--- config.mk ---
export PLATFORM = ihp-sg13g2
export DESIGN_NAME = ex_stage_md
export DESIGN_NICKNAME = d
export VERILOG_FILES = /design/src/rtl/ex_stage_md.sv
export SDC_FILE = /design/constraint.sdc
export NUM_CORES = 1
export LEC_CHECK = 0
export BUFFER_PORTS_ARGS = -buffer_cell sg13g2_buf_2
export CELL_PAD_IN_SITES_DETAIL_PLACEMENT = 0
export CELL_PAD_IN_SITES_GLOBAL_PLACEMENT = 1
export CORE_ASPECT_RATIO = 2
export CORE_MARGIN = 35
export CORE_UTILIZATION = 50
export DETAILED_ROUTE_END_ITERATION = 12
export PLACE_DENSITY = 0.95
export SKIP_CTS_REPAIR_TIMING = 1
export SLEW_MARGIN = 20
export SYNTH_ARGS = -nofsm -noshare
export SYNTH_HDL_FRONTEND = slang
export SYNTH_SLANG_ARGS = --single-unit
export TNS_END_PERCENT = 100
--- constraint.sdc ---
create_clock -name clk -period 8.8 [get_ports clk]
set_input_delay 1.76 -clock clk [delete_from_list [all_inputs] [get_ports clk]]
set_output_delay 1.76 -clock clk [all_outputs]
set_load 0.02 [all_outputs]
--- src/rtl/ex_stage_md.sv ---
// Execute stage: single-cycle ALU plus an iterative shift-add multiplier and
// restoring divider, feeding the registered EX/MEM outputs.
module ex_stage_md #(
  parameter int DW = 32,
  parameter int RW = 5
) (
  input  logic          clk,
  input  logic          rst,
  input  logic          En,
  input  logic          Clr,
  input  logic [DW-1:0] RefAddr,
  input  logic [DW-1:0] rData1,
  input  logic [DW-1:0] rData2_i,
  input  logic [DW-1:0] Offset,
  input  logic [RW-1:0] RtAddr,
  input  logic [RW-1:0] RdAddr,
  input  logic          DstReg,
  input  logic          ALUSrc,
  input  logic [3:0]    Op,
  output logic [DW-1:0] JumpAddr,
  output logic [DW-1:0] Result,
  output logic [DW-1:0] rData2,
  output logic          Zero,
  output logic [RW-1:0] wAddr,
  output logic          Stall
);

  localparam int CW = $clog2(DW + 1);

  typedef enum logic [1:0] {IDLE, BUSY, DONE} state_t;

  state_t        state_reg, state_next;
  logic [DW-1:0] opb, alu_res, md_res, res_sel;
  logic          is_md, start, load;
  logic [DW-1:0] a_reg, b_reg, q_reg;
  logic [DW-1:0] a_next, b_next, q_next;
  logic [3:0]    op_reg;
  logic [CW-1:0] cnt_reg;
  logic [DW+1:0] trial;

  assign opb   = ALUSrc ? Offset : rData2_i;
  assign is_md = (Op == 4'd5) || (Op == 4'd6) || (Op == 4'd7);
  assign start = (state_reg == IDLE) && is_md && !Clr;
  assign load  = En && !Stall && !Clr;

  always_comb begin
    alu_res = '0;
    case (Op)
      4'd0:    alu_res = rData1 + opb;
      4'd1:    alu_res = rData1 - opb;
      4'd2:    alu_res = rData1 & opb;
      4'd3:    alu_res = rData1 | opb;
      4'd4:    alu_res = {{(DW-1){1'b0}}, ($signed(rData1) < $signed(opb))};
      default: alu_res = '0;
    endcase
  end

  // a_reg holds the product accumulator or the partial remainder; q_reg the
  // multiplier or the dividend shifting into the quotient.
  always_comb begin
    md_res = a_reg;
    if (op_reg == 4'd6) md_res = q_reg;
  end

  assign res_sel = (state_reg == DONE) ? md_res : alu_res;

  // One iteration step; the extra top bit of trial flags a failed subtract.
  always_comb begin
    trial  = {1'b0, a_reg, q_reg[DW-1]} - {2'b00, b_reg};
    a_next = a_reg;
    b_next = b_reg;
    q_next = q_reg;
    if (op_reg == 4'd5) begin
      a_next = q_reg[0] ? (a_reg + b_reg) : a_reg;
      b_next = b_reg << 1;
      q_next = q_reg >> 1;
    end else if (!trial[DW+1]) begin
      a_next = trial[DW-1:0];
      q_next = {q_reg[DW-2:0], 1'b1};
    end else begin
      a_next = {a_reg[DW-2:0], q_reg[DW-1]};
      q_next = {q_reg[DW-2:0], 1'b0};
    end
  end

  always_comb begin
    state_next = state_reg;
    Stall      = 1'b0;
    case (state_reg)
      IDLE: if (start) begin
        Stall      = 1'b1;
        state_next = BUSY;
      end
      BUSY: begin
        Stall = 1'b1;
        if (cnt_reg == CW'(1)) state_next = DONE;
      end
      DONE: if (En) state_next = IDLE;
      default: state_next = IDLE;
    endcase
    if (Clr) state_next = IDLE;
  end

  always_ff @(posedge clk) begin
    if (!rst) state_reg <= IDLE;
    else      state_reg <= state_next;
  end

  always_ff @(posedge clk) begin
    if (!rst) begin
      JumpAddr <= '0;
      Result   <= '0;
      Zero     <= 1'b0;
      rData2   <= '0;
      wAddr    <= '0;
      a_reg    <= '0;
      b_reg    <= '0;
      q_reg    <= '0;
      op_reg   <= '0;
      cnt_reg  <= '0;
    end else begin
      if (Clr) begin
        JumpAddr <= '0;
        Result   <= '0;
        Zero     <= 1'b0;
        rData2   <= '0;
        wAddr    <= '0;
      end else if (load) begin
        JumpAddr <= RefAddr + (Offset << 2);
        Result   <= res_sel;
        Zero     <= (res_sel == '0);
        rData2   <= rData2_i;
        wAddr    <= DstReg ? RdAddr : RtAddr;
      end
      if (start) begin
        a_reg   <= '0;
        b_reg   <= opb;
        q_reg   <= rData1;
        op_reg  <= Op;
        cnt_reg <= CW'(DW);
      end else if (state_reg == BUSY) begin
        a_reg   <= a_next;
        b_reg   <= b_next;
        q_reg   <= q_next;
        cnt_reg <= cnt_reg - CW'(1);
      end
    end
  end

endmodule

--- ihp-sg13g2_excerpts/config.mk ---
# Some lines of ihp-sg13g2/config.mk
# A value set with ?= is a default, which the design's own settings replace.
export DONT_USE_CELLS += \
sg13g2_lgcp_1 \
sg13g2_sighold \
sg13g2_slgcp_1 \
sg13g2_dfrbp_2
export IO_PLACER_V ?= Metal2
export IO_PLACER_H ?= Metal3
export CORE_MARGIN ?= 17.5
export PLACE_DENSITY ?= 0.65
export MIN_ROUTING_LAYER    ?= Metal2
export MAX_ROUTING_LAYER    ?= Metal5
--- ihp-sg13g2_excerpts/tech.lef ---
# Some lines of ihp-sg13g2/lef/sg13g2_tech.lef
LAYER Metal2
  TYPE ROUTING ;
  DIRECTION VERTICAL ;
  PITCH 0.48 ;
  WIDTH 0.20 ;
END Metal2
LAYER Metal3
  TYPE ROUTING ;
  DIRECTION HORIZONTAL ;
  PITCH 0.42 ;
  WIDTH 0.20 ;
END Metal3
LAYER Metal4
  TYPE ROUTING ;
  DIRECTION VERTICAL ;
  PITCH 0.48 ;
  WIDTH 0.20 ;
END Metal4
LAYER Metal5
  TYPE ROUTING ;
  DIRECTION HORIZONTAL ;
  PITCH 0.42 ;
  WIDTH 0.20 ;
END Metal5
# Some lines of ihp-sg13g2/lef/sg13g2_stdcell.lef
SITE CoreSite
  CLASS CORE ;
  SIZE 0.48 BY 3.78 ;
END CoreSite
--- ihp-sg13g2_excerpts/setRC.tcl ---
# Some lines of ihp-sg13g2/setRC.tcl
# kohm/um and pF/um, for estimates until the routed wires are extracted.
set_layer_rc -layer Metal2 -resistance 2.53519E-03 -capacitance 1.69121E-04
set_layer_rc -layer Metal3 -resistance 1.54329E-03 -capacitance 1.82832E-04
set_layer_rc -layer Metal4 -resistance 6.31424E-04 -capacitance 1.66454E-04
set_layer_rc -layer Metal5 -resistance 6.84051E-04 -capacitance 8.57431E-05
set_wire_rc -signal -resistance 2.07259E-03 -capacitance 1.73072E-04
set_wire_rc -clock -resistance 2.48603E-03 -capacitance 1.44812E-04
--- ihp-sg13g2_excerpts/cells.lib ---
/* An excerpt, not the whole library; the values are those that the flow read. Cells: for some kinds
   of gate, the type with the most instances after synthesis of run 1. Some cells of the worst setup
   path after layout of run 1 are included. Delay tables are given for some arcs of that path, cut
   to the rows and columns near its slews and loads. Where several tables fit an arc's edges, the
   slowest sets its delay; tables that set no delay on this path are left out. The other tables are
   samples, cut to their first index points. Other cells, attributes and tables are omitted. */
/* ihp-sg13g2/lib/sg13g2_stdcell_typ_1p20V_25C.lib */
library (sg13g2_stdcell_typ_1p20V_25C) {
  delay_model : table_lookup;
  capacitive_load_unit (1,pf);
  leakage_power_unit : "1pW";
  time_unit : "1ns";
  voltage_unit : "1V";
  nom_temperature : 25;
  nom_voltage : 1.2;
  operating_conditions (sg13g2_stdcell_typ_1p20V_25C) {
    process : 1;
    temperature : 25;
    voltage : 1.2;
  }
  power_lut_template (POWER_7x7ds1) {
    variable_1 : input_transition_time;
    variable_2 : total_output_net_capacitance;
  }
  lu_table_template (TIMING_DELAY_7x7ds1) {
    variable_1 : input_net_transition;
    variable_2 : total_output_net_capacitance;
  }
  cell (sg13g2_a21oi_1) {
    area : 9.072;
    cell_leakage_power : 114.477;
    pin (Y) {
      direction : "output";
      function : "!((A1*A2)+B1)";
      max_capacitance : 0.3;
    }
    pin (A1) {
      direction : "input";
      capacitance : 0.00301392;
    }
    pin (A2) {
      direction : "input";
      capacitance : 0.00304949;
    }
    pin (B1) {
      direction : "input";
      capacitance : 0.00287829;
    }
  }
  cell (sg13g2_a221oi_1) {
    area : 14.5152;
    pin (Y) {
      direction : "output";
      function : "!((A1*A2)+(B1*B2)+C1)";
      max_capacitance : 0.3;
      timing () {
        related_pin : "A2";
        timing_sense : negative_unate;
        timing_type : combinational;
        when : "(A1 * !B1 * !B2 * !C1)";
        cell_fall (TIMING_DELAY_7x7ds1) {
          index_1 ("0.0966, 0.174, 0.3294");
          index_2 ("0.001, 0.0234");
          values ( \
            "0.0883934, 0.192661", \
            "0.112074, 0.226075", \
            "0.147756, 0.282244" \
          );
        }
      }
    }
    pin (A1) {
      direction : "input";
      capacitance : 0.00296655;
    }
    pin (A2) {
      direction : "input";
      capacitance : 0.00300247;
    }
    pin (B1) {
      direction : "input";
      capacitance : 0.00292453;
    }
    pin (B2) {
      direction : "input";
      capacitance : 0.00302059;
    }
    pin (C1) {
      direction : "input";
      capacitance : 0.0028559;
    }
  }
  cell (sg13g2_buf_1) {
    area : 7.2576;
    cell_leakage_power : 110.317;
    pin (X) {
      direction : "output";
      function : "A";
      max_capacitance : 0.3;
      timing () {
        related_pin : "A";
        timing_sense : positive_unate;
        timing_type : combinational;
        cell_fall (TIMING_DELAY_7x7ds1) {
          index_1 ("0.0186, 0.0966");
          index_2 ("0.039, 0.0648");
          values ( \
            "0.142774, 0.200168", \
            "0.177085, 0.234525" \
          );
        }
      }
    }
    pin (A) {
      direction : "input";
      capacitance : 0.00226339;
    }
  }
  cell (sg13g2_nand2_1) {
    area : 7.2576;
    cell_leakage_power : 81.2456;
    pin (Y) {
      direction : "output";
      function : "!(A*B)";
      max_capacitance : 0.3;
      internal_power () {
        related_pin : "B";
        rise_power (POWER_7x7ds1) {
          index_1 ("0.0186, 0.0966, 0.174");
          index_2 ("0.001, 0.0234");
          values ( \
            "0.00191815, 0.00206323", \
            "0.00176814, 0.00192937", \
            "0.00188254, 0.00186873" \
          );
        }
      }
    }
    pin (A) {
      direction : "input";
      capacitance : 0.00288593;
    }
    pin (B) {
      direction : "input";
      capacitance : 0.00297812;
    }
  }
  cell (sg13g2_nand4_1) {
    area : 10.8864;
    pin (Y) {
      direction : "output";
      function : "!(A*B*C*D)";
      max_capacitance : 0.3;
      timing () {
        related_pin : "B";
        timing_sense : negative_unate;
        timing_type : combinational;
        cell_fall (TIMING_DELAY_7x7ds1) {
          index_1 ("0.3294, 0.6408");
          index_2 ("0.001, 0.0234");
          values ( \
            "0.142168, 0.366828", \
            "0.179651, 0.458491" \
          );
        }
      }
    }
    pin (A) {
      direction : "input";
      capacitance : 0.00287103;
    }
    pin (B) {
      direction : "input";
      capacitance : 0.00301034;
    }
    pin (C) {
      direction : "input";
      capacitance : 0.00302907;
    }
    pin (D) {
      direction : "input";
      capacitance : 0.00299934;
    }
  }
  cell (sg13g2_nor4_2) {
    area : 21.7728;
    pin (Y) {
      direction : "output";
      function : "!(A+B+C+D)";
      max_capacitance : 0.6;
      timing () {
        related_pin : "A";
        timing_sense : negative_unate;
        timing_type : combinational;
        cell_fall (TIMING_DELAY_7x7ds1) {
          index_1 ("0.3294, 0.6408");
          index_2 ("0.001, 0.0468, 0.078");
          values ( \
            "0.110979, 0.227688, 0.280856", \
            "0.150344, 0.312697, 0.384723" \
          );
        }
      }
    }
    pin (A) {
      direction : "input";
      capacitance : 0.00575888;
    }
    pin (B) {
      direction : "input";
      capacitance : 0.00571716;
    }
    pin (C) {
      direction : "input";
      capacitance : 0.00567206;
    }
    pin (D) {
      direction : "input";
      capacitance : 0.00553397;
    }
  }
  cell (sg13g2_o21ai_1) {
    area : 9.072;
    pin (Y) {
      direction : "output";
      function : "!((A1+A2)*B1)";
      max_capacitance : 0.3;
      timing () {
        related_pin : "A2";
        timing_sense : negative_unate;
        timing_type : combinational;
        cell_rise (TIMING_DELAY_7x7ds1) {
          index_1 ("0.0966, 0.174");
          index_2 ("0.001, 0.0234");
          values ( \
            "0.0878974, 0.251992", \
            "0.108542, 0.286795" \
          );
        }
      }
    }
    pin (A1) {
      direction : "input";
      capacitance : 0.00337155;
    }
    pin (A2) {
      direction : "input";
      capacitance : 0.0033406;
    }
    pin (B1) {
      direction : "input";
      capacitance : 0.00320963;
    }
  }
  cell (sg13g2_or4_1) {
    area : 14.5152;
    pin (X) {
      direction : "output";
      function : "(A+B+C+D)";
      max_capacitance : 0.3;
      timing () {
        related_pin : "D";
        timing_sense : positive_unate;
        timing_type : combinational;
        cell_fall (TIMING_DELAY_7x7ds1) {
          index_1 ("0.0186, 0.0966, 0.174");
          index_2 ("0.001, 0.0234");
          values ( \
            "0.140717, 0.227439", \
            "0.166576, 0.253652", \
            "0.190548, 0.278023" \
          );
        }
      }
    }
    pin (A) {
      direction : "input";
      capacitance : 0.00258785;
    }
    pin (B) {
      direction : "input";
      capacitance : 0.00249715;
    }
    pin (C) {
      direction : "input";
      capacitance : 0.00246439;
    }
    pin (D) {
      direction : "input";
      capacitance : 0.00238229;
    }
  }
}
; The excerpt's cells in the synthesized netlist of run 1
[synth_cells_by_type]
columns = lib_cell, n, total_area_um2
row1 = nand2_1, 457, 3316.7
row2 = a21oi_1, 332, 3011.9
row3 = buf_1, 322, 2336.9
row4 = o21ai_1, 247, 2240.8
row5 = a221oi_1, 125, 1814.4
row6 = nand4_1, 44, 479.0
row7 = nor4_2, 10, 217.7
row8 = or4_1, 8, 116.1
row9 = other types (33), 1684, 25524.9
row10 = all cells, 3229, 39058.5

; Worst setup path after layout of run 1, arc by arc
; Loads are pin plus wire capacitance. Wire resistance can move a delay away from a plain table lookup.
[layout_path_start]
path_type = input -> register
input_arrival_ns = 1.7600
[layout_path_arcs]
columns = lib_cell, arc, edge_in_out, wire_delay_in_ns, input_slew_ns, fanout, output_load_pF, cell_delay_ns, out_arrival_ns
row1 = buf_2, A->X, rise->rise, 0.0001, 0.0002, 7, 0.0374, 0.1023, 1.8624
row2 = buf_1, A->X, rise->rise, 0.0008, 0.0847, 8, 0.0433, 0.1993, 2.0625
row3 = buf_1, A->X, rise->rise, 0.0008, 0.1813, 8, 0.0428, 0.2262, 2.2895
row4 = mux2_1, S->X, rise->fall, 0.0006, 0.1800, 5, 0.0204, 0.2515, 2.5416
row5 = buf_1, A->X, fall->fall, 0.0003, 0.0882, 8, 0.0440, 0.1838, 2.7257
row6 = o21ai_1, A2->Y, fall->rise, 0.0009, 0.1413, 4, 0.0150, 0.2077, 2.9343
row7 = a221oi_1, B2->Y, rise->fall, 0.0001, 0.1871, 1, 0.0050, 0.1236, 3.0580
row8 = nor3_1, B->Y, fall->rise, 0.0000, 0.0921, 4, 0.0495, 0.5249, 3.5829
row9 = nor4_2, A->Y, rise->fall, 0.0028, 0.6330, 2, 0.0201, 0.2164, 3.8022
row10 = nor3_2, A->Y, fall->rise, 0.0004, 0.1537, 4, 0.0228, 0.2065, 4.0091
row11 = o21ai_1, A2->Y, rise->fall, 0.0002, 0.1846, 1, 0.0065, 0.1069, 4.1162
row12 = xnor2_1, A->Y, fall->fall, 0.0001, 0.0824, 1, 0.0042, 0.1140, 4.2303
row13 = a221oi_1, A2->Y, fall->rise, 0.0000, 0.0511, 1, 0.0041, 0.1586, 4.3889
row14 = a221oi_1, A2->Y, rise->fall, 0.0000, 0.1259, 2, 0.0171, 0.1750, 4.5640
row15 = nand2b_1, A_N->Y, fall->fall, 0.0003, 0.1666, 1, 0.0039, 0.1253, 4.6896
row16 = or4_1, D->X, fall->fall, 0.0000, 0.0467, 1, 0.0146, 0.2025, 4.8922
row17 = or4_1, D->X, fall->fall, 0.0004, 0.0804, 1, 0.0044, 0.1742, 5.0668
row18 = nor4_1, D->Y, fall->rise, 0.0000, 0.0455, 1, 0.0173, 0.2757, 5.3425
row19 = nand4_1, B->Y, rise->fall, 0.0006, 0.3365, 1, 0.0078, 0.2110, 5.5541
row20 = o21ai_1, A2->Y, fall->rise, 0.0001, 0.1532, 1, 0.0016, 0.1077, 5.6620
[layout_path_end]
t_arrival_ns = 5.6620
t_required_ns = 8.9330
setup_slack_ns = 3.2710

==> flow_summary.toml, run 1 <==
[run_status]
status = "complete, no violations"

[floorplanning]
dieArea_mm2 = 0.1245
taps = 0
io_pins = 251
rows = 103
start_util = 0.5085
core_mm2 = 0.07681
die_w_um = 267.6
fp.dieH_um = 465.3

[power_and_ir_drop]
clockPowerShare = 0.319
p_sw_uw = 667.1
swShare = 0.2423
power_uw = 2753
power_density_mw_per_mm2 = 64.78
p_comb_frac = 0.196
seq_power_share = 0.485
ir_drop_mv = 2.392
p_int_uw = 2084
leakage_uw = 2.310

[sta]
holdWs_ns = 0.2904
relSlewSlack = 0.7256
fmax_mhz = 180.9
min_period_ns = 5.529
timing.final.crit_share = 0.6283
setup_violations = 0
drv_fanout = 0
finalMaxSlewViolations = 0
setup_tns_ns = 0
finalClockSkew_ns = 0.009001
fin_ws_ns = 3.271
worst_slew_pin_slew_ns = 0.6881
hold_violations = 0
rsz0062_at_grt = "no"

[global_routing]
overflow = 0
grt_pass1_wl_um = 163100
grt_pass1_vias = 22060
track_usage = 0.1123
antenna_found_initial = 0
grt_max_degree = 9

[cells_and_area]
drive_gt1_frac = 0.09219
mostFrequentLayoutCells = "457 x nand2_1, 332 x a21oi_1, 315 x nor2_1"
diodes = 0
stdcell_area_mm2 = 0.04250
nets = 3695
area_growth_pct = 8.816
fill_cells = 4547
layout_commonest_cell = "nand2_1"

[placed_design]
place.gp.congestion = 0.5710
dpl_cell_area_mm2 = 0.04096
dp.final_hpwl_um = 93170
port_buffers = 250
dp_slack_ns = 3.118

[cts]
clkSinkCount = 210
cts_tree = "done"
numCtsBuffers = 32
root_buffer = "buf_16"
htree_levels = 2
clock_latency_ns = 0.26
clkTransAtPathRegs_ns = 0.03
clockBufferDepth = 3

[routing]
drt-vias-per-instance = 6.883
drt-total-wl_um = 111300
antenna_left = 0
drc_errors = 0
num_vias = 24410
drtIter0Drc = 2161
wl_per_cell_um = 31.39
dr.pass1.iters = 5

[synth]
yosysWarnings = 1
seq_area_frac_synth = 0.2634
mappedNetlistArea_mm2 = 0.03906
ys_ff_latch = 210
yosysUniqueCellTypes = 41
postSynthCellCount = 3229
syn_avg_cell_area_um2 = 12.10

[setup_path]
start_kind = "primary input"
worstSetupPathType = "in -> reg"
crit_buf_inv = 4
path_delay_family = "simple AND/OR/NAND/NOR gates"
worstSetupEndpointType = "flop"
cp_slowest_cell = "nor3_1"
crit_required_ns = 8.93
path_cells = "buf_2 -> buf_1 -> buf_1 -> mux2_1 -> buf_1 -> o21ai_1 -> a221oi_1 -> nor3_1 -> nor4_2 -> nor3_2 -> o21ai_1 -> xnor2_1 -> a221oi_1 -> a221oi_1 -> nand2b_1 -> or4_1 -> or4_1 -> nor4_1 -> nand4_1 -> o21ai_1"
worstPathMaxFanout = 8
arrival_ns = 5.66
critPathMaxStageDelay_ns = 0.52

[min_path]
hp-class = "reg -> reg"

[job]
drv_cap = 0
## metrics by stage
stage                     utilization  cells
after global placement         0.5333   3513
after floorplan                     -   3438
after global routing           0.5534   3547
after CTS                      0.5534   3547
after detailed placement       0.5333   3513
final                          0.5534   3547
## path summary, 6_finish.rpt
check | from | endpoint | slack, ns | cells past startpoint
max | ALUSrc | Zero | 3.27 | 20
min | Zero | Zero | 0.29 | 2
max reg2reg | q_reg[31] | a_reg[11] | 3.86 | 19
min reg2reg | Zero | Zero | 0.29 | 2
## synthesized netlist by cell type (all sizes together)
library cell / number / share of area
nand2: 465 / 0.087
buf: 423 / 0.094
a21oi: 338 / 0.079
nor2: 318 / 0.059
o21ai: 247 / 0.057
dfrbpq: 210 / 0.26
xnor2: 136 / 0.051
a221oi: 125 / 0.046
nor3: 108 / 0.026
nor2b: 102 / 0.024
inv: 90 / 0.013
nand3: 90 / 0.021
and2: 84 / 0.020
a21o: 65 / 0.021
nand2b: 65 / 0.015
xor2: 62 / 0.023
mux2: 52 / 0.024
a22oi: 51 / 0.014
nand4: 44 / 0.012
nor4: 43 / 0.015
and3: 29 / 0.0094
or2: 29 / 0.0067
or3: 23 / 0.0075
and4: 13 / 0.0048
nand3b: 8 / 0.0026
or4: 8 / 0.0030
tiehi: 1 / 0.00019
## cell type report
| type | count | area (µm²) | share of cell area |
|---|---|---|---|
| timing repair buffer | 498 | 4068 | 0.09571 |
| sequential | 210 | 10290 | 0.2420 |
| clock buffer | 34 | 1542 | 0.03628 |
| tie | 210 | 1524 | 0.03586 |
| multi-input combinational | 2505 | 24590 | 0.5785 |
| inverter | 90 | 495.3 | 0.01165 |
## power by group through the flow
stage	sequential [µW]	combinational (µW)	clock [µW]
after global routing	1340	585	913
final	1340	539	878
after CTS	1340	526	878
after floorplan	1350	403	0
after detailed placement	1350	523	0
after global placement	1350	510	0
## cell families (layout without fill, tap and decap cells)
group / count (synthesis) / after routing / share of synthesized area
AOI/OAI and AO/OA: 826 / 826 / 0.2186
xor gates and xnor gates: 198 / 198 / 0.07358
buffers and inverters: 513 / 622 / 0.1070
DFF: 210 / 210 / 0.2634
muxes: 52 / 52 / 0.02416
other: 1 / 210 / 0.0001858
and+or+nand+nor: 1429 / 1429 / 0.3131
## layer usage
layer | track usage | routed length, µm | vias up
Metal4 | 0.02552 | 15140 | 29
Metal3 | 0.1533 | 43720 | 1696
Metal2 | 0.2869 | 52340 | 11150
Metal5 | 0 | 131 | -
Metal1 | - | - | 11540
## worst register-to-register path, stage delays in order (launching register included)
cell	delay, ns
dfrbpq_1	0.34
nand2b_1	0.17
a21oi_2	0.10
a221oi_1	0.47
nor4_2	0.16
o21ai_1	0.26
a22oi_1	0.33
a22oi_1	0.22
o21ai_1	0.15
a21o_1	0.22
a221oi_1	0.38
nor4_1	0.17
nor4_2	0.26
nand3_1	0.25
a22oi_1	0.32
buf_1	0.28
buf_1	0.29
o21ai_1	0.13
xnor2_1	0.15
a221oi_1	0.16
(Power assumes the default switching activity.)
==> inputs of run 2 (changes only) <==
--- a/config.mk
+++ b/config.mk
@@ -5,14 +5,15 @@
 export SDC_FILE = /design/constraint.sdc
 export NUM_CORES = 1
 export LEC_CHECK = 0
+export ABC_AREA = 1
 export BUFFER_PORTS_ARGS = -buffer_cell sg13g2_buf_2
 export CELL_PAD_IN_SITES_DETAIL_PLACEMENT = 0
 export CELL_PAD_IN_SITES_GLOBAL_PLACEMENT = 1
 export CORE_ASPECT_RATIO = 2
 export CORE_MARGIN = 35
-export CORE_UTILIZATION = 50
+export CORE_UTILIZATION = 46
 export DETAILED_ROUTE_END_ITERATION = 12
-export PLACE_DENSITY = 0.95
+export PLACE_DENSITY = 0.91
 export SKIP_CTS_REPAIR_TIMING = 1
 export SLEW_MARGIN = 20
 export SYNTH_ARGS = -nofsm -noshare
==> constraint.sdc (replaced) <==
create_clock -name clk -period 5.2 [get_ports clk]
set_input_delay 1.04 -clock clk [delete_from_list [all_inputs] [get_ports clk]]
set_output_delay 1.04 -clock clk [all_outputs]
set_load 0.02 [all_outputs]
==> flow_summary.toml, run 2 <==
[run_status]
status = "complete, no violations"

[floorplanning]
dieArea_mm2 = 0.1168
die_w_um = 259.8
fp.dieH_um = 449.6
taps = 0
core_mm2 = 0.07095
io_pins = 251
rows = 99
start_util = 0.4672

[cts]
clkTransAtPathRegs_ns = 0.02
root_buffer = "buf_16"
cts_tree = "done"
htree_levels = 2
clock_latency_ns = 0.26
clockBufferDepth = 3
numCtsBuffers = 32
clkSinkCount = 210

[sta]
finalMaxSlewViolations = 0
min_period_ns = 4.628
setup_violations = 0
setup_tns_ns = 0
finalClockSkew_ns = 0.01203
hold_violations = 0
timing.final.crit_share = 0.8900
worst_slew_pin_slew_ns = 0.4825
relSlewSlack = 0.8076
fmax_mhz = 216.1
fin_ws_ns = 0.5721
holdWs_ns = 0.2805
drv_fanout = 0
rsz0062_at_grt = "no"

[power_and_ir_drop]
leakage_uw = 2.253
power_density_mw_per_mm2 = 123.8
swShare = 0.2381
p_sw_uw = 1096
ir_drop_mv = 3.002
clockPowerShare = 0.319
p_int_uw = 3503
seq_power_share = 0.501
p_comb_frac = 0.180

[global_routing]
overflow = 0
antenna_found_initial = 0
grt_pass1_wl_um = 128100
grt_max_degree = 9
grt_pass1_vias = 18090
track_usage = 0.09284

[synth]
mappedNetlistArea_mm2 = 0.03315
ys_ff_latch = 210
postSynthCellCount = 2778
ys_top_cells_by_count = "419 x a21oi_1, 396 x nand2_1, 340 x inv_1"
yosysWarnings = 1
synth.most_common_cell = "a21oi_1"
yosysTopAreaCell = "dfrbpq_1"
seq_area_frac_synth = 0.3104
synth_top_area_frac = 0.3104
syn_avg_cell_area_um2 = 11.93
yosysUniqueCellTypes = 36
ys_top_cells_by_area = "dfrbpq_1 31%, a21oi_1 11%, nand2_1 8.7%, o21ai_1 7.3%, inv_1 5.6%"
synth_ff_type = "dfrbpq_1"

[routing]
num_vias = 19450
wl_metal2_um = 44800
drt-vias-per-instance = 6.027
dr.pass1.iters = 4
metal3_length_um = 35530
drtIter0Drc = 1355
wl_per_cell_um = 26.66
drt-total-wl_um = 86040
antenna_left = 0
dr_wl_metal4_um = 5707
drc_errors = 0

[setup_path]
cp_slowest_cell = "o21ai_1"
start_kind = "primary input"
worstPathMaxFanout = 8
critPathMaxStageDelay_ns = 0.27
worstSetupPathType = "in -> reg"
rrSetupSlack_ns = 0.65
arrival_ns = 4.75
worstSetupEndpointType = "flop"
crit_top_cell = "nand2_2"
crit_required_ns = 5.32

[placed_design]
dpl_cell_area_mm2 = 0.03562
dp.final_hpwl_um = 73200
dp_slack_ns = 0.3656
place.gp.congestion = 0.5793
port_buffers = 250

[cells_and_area]
stdcell_area_mm2 = 0.03716
fill_cells = 4386
mostFrequentLayoutCells = "419 x a21oi_1, 396 x nand2_1, 340 x inv_1"
area_growth_pct = 12.10
diodes = 0
nets = 3375
drive_gt1_frac = 0.1562
layout_commonest_cell = "a21oi_1"

[job]
drv_cap = 0

[min_path]
hp-class = "reg -> reg"
## run 2: changes by cell type after synthesis, moves of 84 or more
cell / before / now
a21oi_1: 332 / 419
buf_1: 322 / 153
inv_1: 87 / 340
nand2_2: 8 / 94
nor3_1: 103 / 19
xnor2_1: 136 / 52
## run 2: area by class of cell
type / count / area [µm²] / area share
multi-input cells: 1993 / 18270 / 0.4918
flip-flops and latches: 210 / 10290 / 0.2769
repair buffers: 420 / 3505 / 0.09434
inverters: 360 / 2025 / 0.05449
clock buffers: 34 / 1542 / 0.04150
tie cells: 210 / 1524 / 0.04102
## run 2: kinds of logic (layout without fill, tap and decap cells)
kind of cell           after synthesis  count (layout)  share of synthesized area
other                                1             210                  0.0002189
XOR/XNOR                            66              66                    0.02890
AND/OR/NAND/NOR                   1111            1111                     0.2821
buffers and inverters              574             814                     0.1382
AO/OA/AOI/OAI                      816             816                     0.2403
flip-flops                         210             210                     0.3104
## run 2: power by group through the flow
stage               Clock [µW]  Sequential (µW)  Combinational [µW]
global route              1520             2310                 915
floorplan                    0             2320                 627
CTS                       1460             2310                 817
detailed placement           0             2320                 813
global placement             0             2320                 799
finish                    1470             2310                 827
## run 2: per-stage QoR
step                        util  power, µW  cells
after CTS                 0.5237       4586   3227
after floorplan                -       2950   2987
after global routing      0.5237       4746   3227
final                     0.5237       4601   3227
after detailed placement  0.5020       3136   3193
after global placement    0.5020       3119   3193
## run 2: final timing paths
check                           startpoint         to  cells past startpoint
worst min register to register   op_reg[3]  op_reg[3]                      1
worst max-delay path                ALUSrc       Zero                     40
worst max register to register    b_reg[1]   a_reg[6]                     42
worst min-delay path             op_reg[3]  op_reg[3]                      1
## run 2: metal layers
metal,up-vias,track usage,part of all wire
Metal1,9921,-,-
Metal2,8699,0.2437,0.52
Metal3,823,0.1341,0.41
Metal4,5,0.005470,0.066
Metal5,-,0,0.00013
## run 2: critical path: cells and delay by family
family	cells	cell delay (ns)
buffers and inverters	1	0.12
AO/OA/AOI/OAI	6	0.71
AND/OR/NAND/NOR	33	2.89
==> inputs of run 3 (changes only) <==
--- a/config.mk
+++ b/config.mk
@@ -12,8 +12,9 @@
 export CORE_ASPECT_RATIO = 2
 export CORE_MARGIN = 35
 export CORE_UTILIZATION = 46
+export CTS_CLUSTER_DIAMETER = 60
 export DETAILED_ROUTE_END_ITERATION = 12
-export PLACE_DENSITY = 0.91
+export PLACE_DENSITY = 0.84
 export SKIP_CTS_REPAIR_TIMING = 1
 export SLEW_MARGIN = 20
 export SYNTH_ARGS = -nofsm -noshare
==> flow_summary.toml, run 3 (synthesis results as in run 2) <==
[routing]
wl_per_cell_um = 26.64
wl_metal2_um = 44640
dr.pass1.iters = 5
dr_wl_metal4_um = 4774
drtIter0Drc = 1169
antenna_left = 0
drt-vias-per-instance = 5.934
num_vias = 19170
highest_layer = "Metal5"
drc_errors = 0
drt-total-wl_um = 86040
metal3_length_um = 36570

[floorplanning]
fp.dieH_um = 449.6
io_pins = 251
start_util = 0.4672
taps = 0
die_w_um = 259.8
core_mm2 = 0.07095
rows = 99
dieArea_mm2 = 0.1168

[min_path]
hp-class = "reg -> reg"
hold-path-cell-count = 1
min_to = "op_reg[3]"
hp-start = "op_reg[3]"

[cells_and_area]
mostFrequentLayoutCells = "419 x a21oi_1, 396 x nand2_1, 341 x inv_1"
stdcell_count = 3230
stdcell_area_mm2 = 0.03719
diodes = 0
nets = 3375
fill_cells = 4392
drive_gt1_frac = 0.1563
area_growth_pct = 12.19
layout_commonest_cell = "a21oi_1"

[power_and_ir_drop]
leakage_uw = 2.240
seq_power_share = 0.499
ir_drop_mv = 8.056
p_int_uw = 3520
p_sw_uw = 1097
p_comb_frac = 0.178
power_density_mw_per_mm2 = 124.2
clockPowerShare = 0.323
swShare = 0.2375

[setup_path]
reg2reg_to = "a_reg[6]"
crit_top_cell = "nand2_2"
path_delay_family = "simple AND/OR/NAND/NOR gates"
r2r-start = "a_reg[0]"
cp_slowest_cell = "buf_1"
crit_buf_inv = 5
rrSetupSlack_ns = 0.73
worstSetupPathType = "in -> reg"
critPathMaxStageDelay_ns = 0.19
arrival_ns = 4.85
worstPathMaxFanout = 8
crit_required_ns = 5.34
r2r_cells = 42
start_kind = "primary input"
worstSetupEndpointType = "flop"

[placed_design]
dpl_cell_area_mm2 = 0.03561
place.gp.congestion = 0.5870
port_buffers = 250
dp.final_hpwl_um = 73400
numPlacedInstances = 3192

[sta]
finalMaxSlewViolations = 0
drv_fanout = 0
timing.final.crit_share = 0.9062
worst_slew_pin_slew_ns = 0.5049
setup_tns_ns = 0
fmax_mhz = 212.2
setup_violations = 0
hold_violations = 0
finalClockSkew_ns = 0.005152
min_period_ns = 4.712
rsz0062_at_grt = "no"
relSlewSlack = 0.7986

[cts]
cts_tree = "done"
htree_levels = 2
root_buffer = "buf_16"
clockBufferDepth = 3
clkTransAtPathRegs_ns = 0.03
clock_latency_ns = 0.26
numCtsBuffers = 33
clkSinkCount = 210

[run_status]
status = "complete, no violations"

[global_routing]
track_usage = 0.09336
antenna_found_initial = 0
grt_pass1_vias = 18220
overflow = 0
grt_max_degree = 9
grt_pass1_wl_um = 128100

[job]
drv_cap = 0
## run 3: cell count changes in the layout (fill, tap and decap cells not counted)
cell / change
inv_4: +1
inv_1: +1
buf_1: +1
buf_2: -2
buf_8: +3
buf_16: -1
## run 3: per-stage QoR
step                utilization  power (µW)  setup slack, ns  hold slack [ns]
finish                   0.5242        4620           0.4879           0.2909
global route             0.5242        4784          0.08217           0.3066
detailed placement       0.5018        3138           0.2869           0.2800
global placement         0.5018        3123           0.3816           0.2744
floorplan                     -        2950            1.130           0.2577
CTS                      0.5242        4626           0.5780           0.2959
## run 3: final cells by class
type | count | area, µm² | area share
sequential | 210 | 10290 | 0.2766
multi-input combinational | 1993 | 18270 | 0.4914
clock buffer | 36 | 1568 | 0.04215
timing repair buffer | 419 | 3495 | 0.09396
clock inverter | 2 | 16.33 | 0.0004391
inverter | 360 | 2025 | 0.05445
tie | 210 | 1524 | 0.04098
## run 3: worst max path at each step
stage	start	endpoint	slack, ns	cells past startpoint
after floorplan	ALUSrc	Zero	1.13	41
after global placement	ALUSrc	Zero	0.38	56
after detailed placement	ALUSrc	Zero	0.29	56
after CTS	ALUSrc	Zero	0.58	56
after global routing	ALUSrc	Zero	0.08	55
final	ALUSrc	Zero	0.49	56
## run 3: metal layers
layer | up-vias | track usage
Metal3 | 669 | 0.1419
Metal4 | 6 | 0.002101
Metal5 | - | 0
Metal1 | 9925 | -
Metal2 | 8568 | 0.2396
## run 3: power groups by stage
| stage | sequential [µW] | combinational [µW] | clock, µW |
|---|---|---|---|
| 3_5_place_dp | 2320 | 815 | 0 |
| 6_report | 2310 | 822 | 1490 |
| 5_1_grt | 2310 | 914 | 1560 |
| 3_3_place_gp | 2320 | 802 | 0 |
| 4_1_cts | 2310 | 818 | 1500 |
| 2_1_floorplan | 2320 | 627 | 0 |
